$ cat src/rtl/alu_instr_sequencer.sv
// Control-step sequencer for the DataPath: fetch (T0-T2) and execute (T3-T5/T6)
// steps for three-register ALU instructions, with run/halt, memory waits and HI/LO write-back.
module alu_instr_sequencer #(
    parameter int                     DATA_W      = 32,
    parameter int                     NUM_REGS    = 16,
    parameter int                     SEL_W       = 4,
    parameter int                     OPCODE_W    = 5,
    parameter logic [OPCODE_W-1:0]    MUL_OPCODE  = 5'b01111,
    parameter logic [OPCODE_W-1:0]    DIV_OPCODE  = 5'b10000,
    parameter logic [OPCODE_W-1:0]    HALT_OPCODE = 5'b11011
) (
    input  logic                  clock,
    input  logic                  clear,
    input  logic                  run,
    input  logic                  mem_ready,
    input  logic [DATA_W-1:0]     ir,
    output logic                  PCout,
    output logic                  IncPC,
    output logic                  MARin,
    output logic                  Zin,
    output logic                  Zlo_out,
    output logic                  Zhi_out,
    output logic                  PCin,
    output logic                  Read,
    output logic                  MDRin,
    output logic                  MDRout,
    output logic                  IRin,
    output logic                  Yin,
    output logic                  HIin,
    output logic                  LOin,
    output logic [NUM_REGS-1:0]   Rin,
    output logic [NUM_REGS-1:0]   Rout,
    output logic [OPCODE_W-1:0]   alu_op,
    output logic                  instr_done,
    output logic                  halted,
    output logic [3:0]            state
);

    typedef enum logic [3:0] {
        S_IDLE = 4'd0,
        S_T0   = 4'd1,
        S_T1   = 4'd2,
        S_T2   = 4'd3,
        S_T3   = 4'd4,
        S_T4   = 4'd5,
        S_T5   = 4'd6,
        S_T6   = 4'd7,
        S_HALT = 4'd8
    } state_t;

    state_t cur_state, nxt_state;

    logic [OPCODE_W-1:0] opcode;
    logic [SEL_W-1:0]    ra, rb, rc;
    logic                wide_op;
    logic                unused_ir_bits;

    assign opcode  = ir[DATA_W-1 -: OPCODE_W];
    assign ra      = ir[DATA_W-OPCODE_W-1 -: SEL_W];
    assign rb      = ir[DATA_W-OPCODE_W-SEL_W-1 -: SEL_W];
    assign rc      = ir[DATA_W-OPCODE_W-2*SEL_W-1 -: SEL_W];
    assign wide_op = (opcode == MUL_OPCODE) || (opcode == DIV_OPCODE);
    assign unused_ir_bits = ^ir[DATA_W-OPCODE_W-3*SEL_W-1:0];

    // Field values beyond the register file select nothing.
    function automatic logic [NUM_REGS-1:0] reg_sel(input logic [SEL_W-1:0] v);
        logic [NUM_REGS-1:0] oh;
        oh = '0;
        for (int i = 0; i < NUM_REGS; i++) begin
            if (v == SEL_W'(i)) oh[i] = 1'b1;
        end
        return oh;
    endfunction

    always_ff @(posedge clock or negedge clear) begin
        if (!clear) cur_state <= S_IDLE;
        else        cur_state <= nxt_state;
    end

    assign state = cur_state;

    always_comb begin
        nxt_state  = cur_state;
        PCout      = 1'b0;
        IncPC      = 1'b0;
        MARin      = 1'b0;
        Zin        = 1'b0;
        Zlo_out    = 1'b0;
        Zhi_out    = 1'b0;
        PCin       = 1'b0;
        Read       = 1'b0;
        MDRin      = 1'b0;
        MDRout     = 1'b0;
        IRin       = 1'b0;
        Yin        = 1'b0;
        HIin       = 1'b0;
        LOin       = 1'b0;
        Rin        = '0;
        Rout       = '0;
        alu_op     = '0;
        instr_done = 1'b0;
        halted     = 1'b0;

        case (cur_state)
            S_IDLE: begin
                if (run) nxt_state = S_T0;
            end
            S_T0: begin
                PCout     = 1'b1;
                IncPC     = 1'b1;
                MARin     = 1'b1;
                Zin       = 1'b1;
                nxt_state = S_T1;
            end
            S_T1: begin
                // Held while memory stalls; reloading PC from Z is harmless.
                Zlo_out = 1'b1;
                PCin    = 1'b1;
                Read    = 1'b1;
                MDRin   = 1'b1;
                if (mem_ready) nxt_state = S_T2;
            end
            S_T2: begin
                MDRout    = 1'b1;
                IRin      = 1'b1;
                nxt_state = S_T3;
            end
            S_T3: begin
                if (opcode == HALT_OPCODE) begin
                    nxt_state = S_HALT;
                end else begin
                    Rout      = reg_sel(rb);
                    Yin       = 1'b1;
                    nxt_state = S_T4;
                end
            end
            S_T4: begin
                Rout      = reg_sel(rc);
                Zin       = 1'b1;
                alu_op    = opcode;
                nxt_state = S_T5;
            end
            S_T5: begin
                Zlo_out = 1'b1;
                alu_op  = opcode;
                if (wide_op) begin
                    LOin      = 1'b1;
                    nxt_state = S_T6;
                end else begin
                    Rin        = reg_sel(ra);
                    instr_done = 1'b1;
                    nxt_state  = run ? S_T0 : S_IDLE;
                end
            end
            S_T6: begin
                Zhi_out    = 1'b1;
                HIin       = 1'b1;
                alu_op     = opcode;
                instr_done = 1'b1;
                nxt_state  = run ? S_T0 : S_IDLE;
            end
            S_HALT: begin
                halted = 1'b1;
            end
            default: begin
                nxt_state = S_IDLE;
            end
        endcase
    end

endmodule

$ cat config.mk
export PLATFORM = ihp-sg13g2
export DESIGN_NAME = alu_instr_sequencer
export DESIGN_NICKNAME = d
export VERILOG_FILES = /design/src/rtl/alu_instr_sequencer.sv
export SDC_FILE = /design/constraint.sdc
export NUM_CORES = 1
export LEC_CHECK = 0
export BUFFER_PORTS_ARGS = -buffer_cell sg13g2_buf_2
export CAP_MARGIN = 20
export CORE_AREA = 18 18 81 84
export DETAILED_ROUTE_END_ITERATION = 7
export DIE_AREA = 0 0 99 102
export HOLD_SLACK_MARGIN = 0.06
export PLACE_DENSITY = 0.9
export SLEW_MARGIN = 0
export SYNTH_ARGS = -nofsm -noshare
export SYNTH_HDL_FRONTEND = slang
export SYNTH_SLANG_ARGS = --single-unit
$ cat constraint.sdc
create_clock -name clock -period 1.1 [get_ports clock]
set_input_delay 0.055 -clock clock [delete_from_list [all_inputs] [get_ports clock]]
set_output_delay 0.055 -clock clock [all_outputs]
set_load 0.05 [all_outputs]
### Word-level counts from Yosys, hierarchy flattened

Cells that the tools add are included.
W data, S select, Z words.

| storage, ports and cells | value |
|---|---|
| register bits | 4 |
| input port bits | 36 |
| logic and storage cells | 141 |
| output and inout port bits | 57 |

| cells by class | value |
|---|---|
| bitwise gates (word level) | 1 |
| reduce and logical (&&, ||, !) cells | 9 |
| muxes and demuxes | 72 |
| eq/ne operators | 58 |

Operators by type and width:

| cell | number |
|---|---|
| $eq A4 B4 Y1 const B | 25 |
| $eq A4 B3 Y1 const B | 16 |
| $mux W1 | 61 |
| $mux W16 | 3 |
| $pmux W4 S9 | 1 |
| $eq A4 B2 Y1 const B | 8 |
| $pmux W16 S2 | 1 |
| $eq A4 B1 Y1 const B | 4 |
| $logic_not A4 Y1 | 4 |
| $mux W4 | 3 |
| $eq A5 B5 Y1 const B | 2 |
| $eq A5 B4 Y1 const B | 1 |
| $mux W5 | 1 |
| $ne A2 B2 Y1 const B | 2 |
| $reduce_or A2 Y1 | 2 |
| $mux W3 | 1 |
| $reduce_and A3 Y1 | 1 |
| $reduce_or A3 Y1 | 1 |
| $pmux W1 S2 | 1 |
| $logic_or A1 B1 Y1 | 1 |
| $not A1 Y1 | 1 |

### Logic depth before layout (Yosys ltp)

Gate-level depths: netlist of the first run.

| logic depth | value |
|---|---|
| depth in word-level cells | 4 |
| mapped depth | 6 |
| depth with buffers taken out | 4 |

### Worst setup path after synthesis of the first run

OpenSTA, ideal clock, no wires.

| timing | value |
|---|---|
| path type | reg-to-reg |
| start | register cur_state[2] (netlist: state[2]) |
| end | register cur_state[3] (netlist: state[3]) |
| data required time | 0.975 ns |
| setup slack | -0.437 ns |
| clock period less this slack | 1.537 ns |
| buffers on the path | 1 |
| library setup time | 0.125 ns |
| cell stages (with the launch flop) | 4 |
| data arrival time | 1.412 ns |
| cells stage by stage | dfrbpq_1 -> buf_1 -> nor4_1 -> nand2b_1 |

| between the ends | value |
|---|---|
| word-level cells in the longest chain between the ends | 3 |
| elaborated cells on any way between the ends | 14 |
| those cells by class | eq/ne: 10; mux: 1; bitwise: 1; reduce/logical: 2 |

RTL lines:

| element | RTL line | RTL |
|---|---|---|
| start: declaration | 51 | `state_t cur_state, nxt_state;` |
| start signal: assignment | 77 | `else cur_state <= nxt_state;` |
| $eq A4 B2 Y1 (tied with other cells) | 104 | `case (cur_state)` |
| $ne A2 B2 Y1 (no line) / $not A1 Y1 (equally long branches) | -- |  |
| $reduce_and A3 Y1 (no line) | -- |  |

Several ways; a longest one is shown, not always the timed one.
A chain may end at the register's enable or synchronous reset.

### Worst setup path in the final report of the first run

| timing | value |
|---|---|
| start | register cur_state[1] (netlist: state[1]) |
| end | output port Rout[2] |

| between the ends | value |
|---|---|
| word-level cells in the longest chain between the ends | 2 |
| elaborated cells on any way between the ends | 3 |
| those cells by class | eq/ne: 2; mux: 1 |

RTL lines:

| element | RTL line | RTL |
|---|---|---|
| $eq A4 B3 Y1 | 104 |  |
| $pmux W16 S2 (*) | 104 |  |
| end: declaration | 32 | `output logic [NUM_REGS-1:0] Rout,` |

Every way passes the cells marked *; elsewhere a longest branch is shown, timed or not.

==> impl_metrics.ini, run 1 <==
[status]
outcome = complete, but fails checks
violations = negative setup slack

[route]
wl_metal2_mm = 3.75
num_vias = 1513
viasPerCell = 5.86
dr_wl_metal4_um = 540
highest_layer = Metal4
drt-total-wl_mm = 6.96
wl_per_cell_um = 27.0
ant_nets = 0
drc = 0
drtPass1Iterations = 4
wl_metal3_mm = 2.67
drt_iter0_markers = 127

[critical_path]
r2r-start = state[3]$_DFFE_PN0P_
reg2reg_slack_ns = 0.08
crit_family = buffers and inverters
reg2reg_to = state[0]$_DFFE_PN0P_
cp_data_arrival_time_ns = 1.18
crit_path_cell_trace = buf_2 > or2_1 > buf_4 > nor4_2 > buf_2 > nand2_1 > o21ai_1 > buf_4
slowest_stage = dfrbpq_2
required_ns = 1.04
cp_max_fo = 4
crit_buf_inv = 4
critPathCaptureType = output pin
slowest_delay_ns = 0.20
rr_worst_depth = 6
cp.depth = 8
crit_path_start_kind = flip-flop
critical_path_class = flip-flop to output pin

[synth]
syn_inst = 143
ys_ff_latch = 4
synthTopCellsByArea = dfrbpq_1 (14%), nor2_1 (11%), o21ai_1 (11%)
ys_seq_area_share_pct = 13.5
ys_warn_count = 1
synth_area_sq_um = 1450
ys.flop_type = dfrbpq_1
yosysTopAreaCell = dfrbpq_1
syn_area_per_cell_sq_um = 10.2
synth_top_area_share_pct = 13.5
synth_cell_type_count = 25
synthesis.nets = 179

[power]
p_comb_share_pct = 80.2
ir_drop_mv = 7.84
swShare_pct = 52.2
power.leakage_uw = 0.0960
p_clk_share_pct = 4.4
p_seq_share_pct = 15.4
power_per_cell_area_nw_per_um2 = 686
p_sw_uw = 1130
p_int_uw = 1030

[clock_network]
h-tree-depth = 1
cts_made_buffers = 3
cts_tree = built
cts.sinks = 4
cts_hold_buf = 0
cts_root_buf = buf_2
cts_buffer_depth = 2
clock_latency_ns = 0.14
path_clk_slew_ns = 0.04

[floorplan]
core_area_sq_um = 4010
die_h_um = 102
io_pins = 93
start_util_pct = 36.2
dieWidth_um = 99
die-area_sq_um = 10100
rows = 17
tap_cells = 0

[sta]
fin_ws_ns = -0.133
hold_viol = 0
worstMarginPinSlew_ns = 0.217
finClkSkew_ns = 0.00531
finalSetupViolations = 32
min_period_ns = 1.23
drv_fanout = 0
rsz0062_at_grt = yes
timing.final.crit_share_pct = 112
slew_headroom_pct = 91.4
fmax_ghz = 0.811
tns_ns = -2.20
slew_viol_final = 0

[place]
port_buffers = 77
placed_cells = 227
place_hpwl_mm = 4.48
place_congestion = 0.561

[cells_and_area]
layoutNonFillerInstCount = 258
largest_reg_flops = 4
fillers = 167
drive_gt1_share_pct = 55.8
fin_nets = 296
areaGrowthSynthToFinish_pct = 117
antenna_cells = 0
seq_area_sq_um = 203
multiInputGateArea_sq_um = 1240

[global_routing]
grt_max_degree = 8
grt_pass1_vias = 1421
antenna_found_initial = 0
track_usage_pct = 8.70
overflow = 0
grt_pass1_wl_mm = 9.75

[worst_hold_path]
hp-class = primary input to asynchronous set/reset pin

[flow_run]
cap_violations = 0
-- per-layer routing --
metal	global-route usage, %	up-vias
Metal5	0	-
Metal1	-	719
Metal2	23.6	694
Metal4	1.03	0
Metal3	11.5	100
-- cells in the mapped netlist (3+ instances only) --
cell type,number
nor2_1,22
nand2_1,17
o21ai_1,17
nand2b_1,15
nand4_1,10
and2_1,7
buf_1,7
inv_1,7
nor2b_1,5
a21oi_1,4
dfrbpq_1,4
nor3_1,4
nor3_2,4
nor4_1,3
or2_1,3
-- metrics by stage --
step	hold WS [ns]	util (%)	power, uW	instance area [sq um]	setup WS, ns
finish	0.107	78.6	2160	3150	-0.133
global route	0.102	78.6	2260	3150	-0.224
CTS	0.106	68.7	1840	2760	-0.0533
detailed placement	0.255	56.3	1590	2260	-0.00769
global placement	0.252	56.3	1570	2260	0.0182
floorplan	0.152	-	1380	1590	-0.159
-- cell usage in the layout (no fill, tap or decap), drive strengths merged, types with 5 or more instances in the layout --
cell and n:
nand2 17, nor2b 5, o21ai 17, nor3 8, buf 125, and2 7
inv 8, nand2b 15, nor2 22, nand4 10
-- how the worst max path moves through the flow --
stage / start / to
final: state[1]$_DFFE_PN0P_ / Rout[2]
after global placement: state[3]$_DFFE_PN0P_ / Rout[10]
after global routing: state[3]$_DFFE_PN0P_ / Rin[12]
after floorplan: state[0]$_DFFE_PN0P_ / Rout[0]
after CTS: state[1]$_DFFE_PN0P_ / Rout[11]
after detailed placement: state[3]$_DFFE_PN0P_ / Rin[0]
-- kinds of logic (layout without fill, tap and decap cells) --
group	count (synthesis)	in the layout	share of synthesized area, %
AND/OR/NAND/NOR	97	97	60.8
AO/OA/AOI/OAI	24	24	15.5
buffers and inverters	18	133	10.3
flip-flops	4	4	13.5
-- power groups by stage --
stage | clock [uW] | combinational, uW | sequential, uW
final | 95.1 | 1730 | 332
after CTS | 95.3 | 1420 | 326
after global placement | 0 | 1240 | 336
after detailed placement | 0 | 1260 | 335
after global routing | 104 | 1830 | 335
after floorplan | 0 | 989 | 393
-- layout make-up --
cell class              instances  share of cell area (%)
repair buffers                122                    51.4
flip-flops and latches          4                    6.45
clock buffers                   3                   0.864
multi-input cells             121                    39.5
inverters                       8                    1.84
-- what timing repair did --
action,in CTS,in global routing
pin swaps,15,24
endpoints found under the hold margin,0,0
gates cloned,0,0
setup buffers,19,12
setup endpoints to repair,40,45
gates resized for setup,59,51
Note: power is estimated with default switching activity, not from simulation.
==> run 2: changes to the inputs <==
Settings changed: PLACE_DENSITY 0.9 to 0.79.
==> run 2 against run 1 <==
  * The flow still finishes with violations (negative setup slack)
  * Total power decreased by 12%
  * Via count decreased by 9.7%
  * Non-clock buffer count down 13
  * Sequential share of layout area increased by 0.64 points
  * Critical path depth decreased by 1
  * Clock skew is 0.0040 ns lower
==> impl_metrics.ini, run 2 (same netlist as run 1, synthesis figures left out) <==
[status]
outcome = complete, but fails checks
violations = negative setup slack

[floorplan]
io_pins = 93
start_util_pct = 36.2
rows = 17
die_h_um = 102
tap_cells = 0
dieWidth_um = 99
die-area_sq_um = 10100
core_area_sq_um = 4010

[cells_and_area]
largest_reg_flops = 4
areaGrowthSynthToFinish_pct = 97.6
antenna_cells = 0
drive_gt1_share_pct = 54.3
fin_nets = 283
final_cell_mix = buf_2 (57), buf_8 (20), buf_1 (18)
layout_commonest_cell = buf_2

[sta]
finalSetupViolations = 28
worstMarginPinSlew_ns = 0.217
drv_fanout = 0
slew_viol_final = 0
rsz0062_at_grt = yes
slew_headroom_pct = 91.3
fin_ws_ns = -0.0844
finClkSkew_ns = 0.00133
hold_viol = 0
timing.final.crit_share_pct = 108
tns_ns = -0.858
min_period_ns = 1.18
fmax_ghz = 0.844

[power]
p_clk_share_pct = 4.7
power_per_cell_area_nw_per_um2 = 664
p_int_uw = 867
p_seq_share_pct = 17.5
p_comb_share_pct = 77.8
p_sw_uw = 1040
power.total_uw = 1910
power.leakage_uw = 0.0988
swShare_pct = 54.5
ir_drop_mv = 12.6

[route]
num_vias = 1366
drtPass1Iterations = 4
drt_iter0_markers = 108
drt-total-wl_mm = 6.01
drc = 0
viasPerCell = 5.58
ant_nets = 0
wl_per_cell_um = 24.5

[critical_path]
cp_data_arrival_time_ns = 1.13
critPathCaptureType = output pin
critical_path_class = flip-flop to output pin
crit_path_start_kind = flip-flop
cp_max_fo = 5
crit_start = state[2]$_DFFE_PN0P_
r2r-start = state[1]$_DFFE_PN0P_
required_ns = 1.04

[clock_network]
h-tree-depth = 1
cts_tree = built
cts_hold_buf = 0
cts_made_buffers = 3
clock_latency_ns = 0.14
path_clk_slew_ns = 0.03
cts_buffer_depth = 2
cts.sinks = 4
cts_root_buf = buf_2

[place]
dpl_worst_slack_ns = -0.00775
place_hpwl_mm = 4.39
port_buffers = 77
place_congestion = 0.589

[worst_hold_path]
hp-class = primary input to asynchronous set/reset pin

[global_routing]
antenna_found_initial = 0
grt_pass1_vias = 1323
grt_max_degree = 8
grt_pass1_wl_mm = 9.12
track_usage_pct = 8.07
overflow = 0

[flow_run]
cap_violations = 0
-- run 2: layout make-up --
cell class	count	area, sq um
sequential	4	203
timing repair buffer	109	1340
inverter	8	56.2
fill	217	1140
clock buffer	3	27.2
multi-input combinational	121	1240
-- run 2: critical path: stages, from the launching register on --
cell,delay [ns]
dfrbpq_2,0.21
nand3b_1,0.14
nor2_2,0.13
nand4_1,0.12
buf_2,0.14
buf_1,0.09
nor2_2,0.06
buf_8,0.10
-- run 2: what timing repair did --
action | 4_1_cts | 5_1_grt
gates resized for setup | 65 | 19
pin swaps | 22 | 17
setup buffers | 9 | 6
cloned | 0 | 0
setup endpoints to repair | 37 | 41
-- run 2: per-layer routing --
layer   up-vias  track usage, %  wire (um)
Metal1      691               -          -
Metal2      639            21.9       3360
Metal3       36            11.5       2440
Metal4        0               0        204
Metal5        -               0          0
-- run 2: path summary, 6_finish.rpt --
check                                  endpoint  slack (ns)  depth (start not counted)
max reg2reg                state[0]$_DFFE_PN0P_        0.16                          6
max                                     Rin[12]       -0.08                          7
min reg2reg                state[0]$_DFFE_PN0P_        0.50                          3
min                        state[1]$_DFFE_PN0P_        0.12                          1
min in group clock         state[0]$_DFFE_PN0P_        0.15                          3
max in group asynchronous  state[0]$_DFFE_PN0P_        0.96                          1
-- run 2: stage by stage --
| stage | std cells | area (sq um) | util, % | hold WS, ns |
|---|---|---|---|---|
| 2_1_floorplan | 143 | 1590 | - | 0.152 |
| 3_3_place_gp | 227 | 2260 | 56.3 | 0.255 |
| 3_5_place_dp | 227 | 2260 | 56.3 | 0.258 |
| 4_1_cts | 239 | 2710 | 67.5 | 0.117 |
| 5_1_grt | 245 | 2870 | 71.5 | 0.113 |
| 6_report | 245 | 2870 | 71.5 | 0.117 |
-- run 2: power groups by stage --
stage                     Sequential [uW]  Combinational [uW]  Clock (uW)
final                                 333                1480        89.7
after global routing                  336                1590        99.6
after CTS                             326                1360        89.9
after detailed placement              339                1240           0
after global placement                339                1230           0
after floorplan                       393                 989           0
==> run 3: changes to the inputs <==
Settings changed: SKIP_LAST_GASP from default to 1.
==> run 3 against run 2 <==
  * The flow still finishes with violations (negative setup slack)
  * Final area stayed put
  * Worst setup slack hardly changed
  * Global-route usage stayed put
  * Combinational power hardly changed
  * Clock skew stayed put
  * Core utilization stayed put
  * Clock-buffer cell count stayed put
==> impl_metrics.ini, run 3 (same netlist as run 1, synthesis figures left out) <==
[cells_and_area]
drive_gt1_share_pct = 54.3
layoutNonFillerInstCount = 245
multiInputGateArea_sq_um = 1240
areaGrowthSynthToFinish_pct = 97.6
seq_area_sq_um = 203
fillers = 217
fin_nets = 283
antenna_cells = 0
largest_reg_flops = 4
layout_commonest_cell = buf_2
final_cell_mix = buf_2 (57), buf_8 (20), buf_1 (18)

[place]
placed_cells = 227
place_hpwl_mm = 4.39
port_buffers = 77
place_congestion = 0.589
dpl_worst_slack_ns = -0.00775

[sta]
whs_ns = 0.117
rsz0062_at_grt = yes
worstMarginPinSlew_ns = 0.217
drv_fanout = 0
timing.final.crit_share_pct = 108
finalSetupViolations = 28
fmax_ghz = 0.844
finClkSkew_ns = 0.00133
min_period_ns = 1.18
slew_viol_final = 0
slew_headroom_pct = 91.3
hold_viol = 0
fin_ws_ns = -0.0842

[worst_hold_path]
hp-class = primary input to asynchronous set/reset pin

[critical_path]
crit_path_cell_trace = nand3b_1 > nor2_2 > nand4_1 > buf_2 > buf_1 > nor2_2 > buf_8
crit_top_cell = nor2_2
rr_worst_depth = 6
slowest_stage = dfrbpq_2
crit_buf_inv = 3
required_ns = 1.04
crit_path_start_kind = flip-flop
r2r-start = state[1]$_DFFE_PN0P_
crit_family = simple AND/OR/NAND/NOR gates
reg2reg_slack_ns = 0.16
cp_data_arrival_time_ns = 1.13
slowest_delay_ns = 0.21
reg2reg_to = state[0]$_DFFE_PN0P_
cp_max_fo = 5
critical_path_class = flip-flop to output pin
critPathCaptureType = output pin

[global_routing]
grt_max_degree = 8
antenna_found_initial = 0
grt_pass1_wl_mm = 9.11
overflow = 0
grt_pass1_vias = 1324
track_usage_pct = 8.07

[route]
ant_nets = 0
drt_iter0_markers = 109
num_vias = 1363
drt-total-wl_mm = 6.01
drc = 0
viasPerCell = 5.56
wl_per_cell_um = 24.5
drtPass1Iterations = 4

[power]
power_per_cell_area_nw_per_um2 = 664
ir_drop_mv = 12.6
power.leakage_uw = 0.0988

[clock_network]
h-tree-depth = 1
cts_tree = built
cts_hold_buf = 0
path_clk_slew_ns = 0.03
cts_buffer_depth = 2
clock_latency_ns = 0.14
cts_root_buf = buf_2
cts.sinks = 4
cts_made_buffers = 3

[floorplan]
io_pins = 93
die_h_um = 102
start_util_pct = 36.2
die-area_sq_um = 10100
tap_cells = 0
core_area_sq_um = 4010
dieWidth_um = 99
rows = 17

[status]
violations = negative setup slack
outcome = complete, but fails checks

[flow_run]
cap_violations = 0
[run 3: cell counts in the layout (fill, tap and decap cells not counted)]
No cell type changed its count.
[run 3: worst reg2reg max path: stages, from the launching register on]
cell and delay [ns]:
dfrbpq_2 0.21, buf_1 0.13, buf_2 0.13, nand2b_1 0.10, a21oi_1 0.05, o21ai_1 0.11, nand3b_1 0.09
[run 3: area by class of cell]
| class | count | share of cell area, % |
|---|---|---|
| sequential | 4 | 7.08 |
| multi-input combinational | 121 | 43.3 |
| timing repair buffer | 109 | 46.7 |
| inverter | 8 | 1.96 |
| clock buffer | 3 | 0.949 |
[run 3: worst max-delay path by stage]
stage	start	endpoint	slack, ns	depth (start not counted)
2_1_floorplan	state[0]$_DFFE_PN0P_	Rout[0]	-0.16	6
3_3_place_gp	state[2]$_DFFE_PN0P_	Rin[0]	0.02	6
3_5_place_dp	state[2]$_DFFE_PN0P_	Rin[0]	-0.008	6
4_1_cts	state[1]$_DFFE_PN0P_	Rin[0]	-0.04	6
5_1_grt	state[1]$_DFFE_PN0P_	Rin[3]	-0.15	6
6_report	state[2]$_DFFE_PN0P_	Rin[12]	-0.08	7
[run 3: through the flow]
stage	TNS [ns]	power (uW)	instance area (sq um)	util, %
after floorplan	-4.02	1380	1590	-
after global placement	0	1570	2260	56.3
after detailed placement	-0.00775	1580	2260	56.3
after CTS	-0.191	1780	2710	67.5
after global routing	-3.75	2030	2870	71.5
final	-0.856	1910	2870	71.5
[run 3: timing repair]
item / CTS / global route
setup buffers: 9 / 6
setup endpoints to repair: 37 / 41
pin swaps: 21 / 18
gates resized for setup: 65 / 19
[run 3: layer usage]
layer | share of wire, % | vias to the layer above | wire length, um | GRT usage, %
Metal5 | 0 | - | 0 | 0
Metal3 | 41 | 36 | 2440 | 11.5
Metal1 | - | 691 | - | -
Metal2 | 56 | 636 | 3360 | 21.9
Metal4 | 3.5 | 0 | 208 | 0
[run 3: power by group]
group          total, uW  switching (uW)  internal (uW)
clock               89.7            36.5           53.1
combinational       1480             949            533
sequential           333            52.3            280
total               1910            1040            867
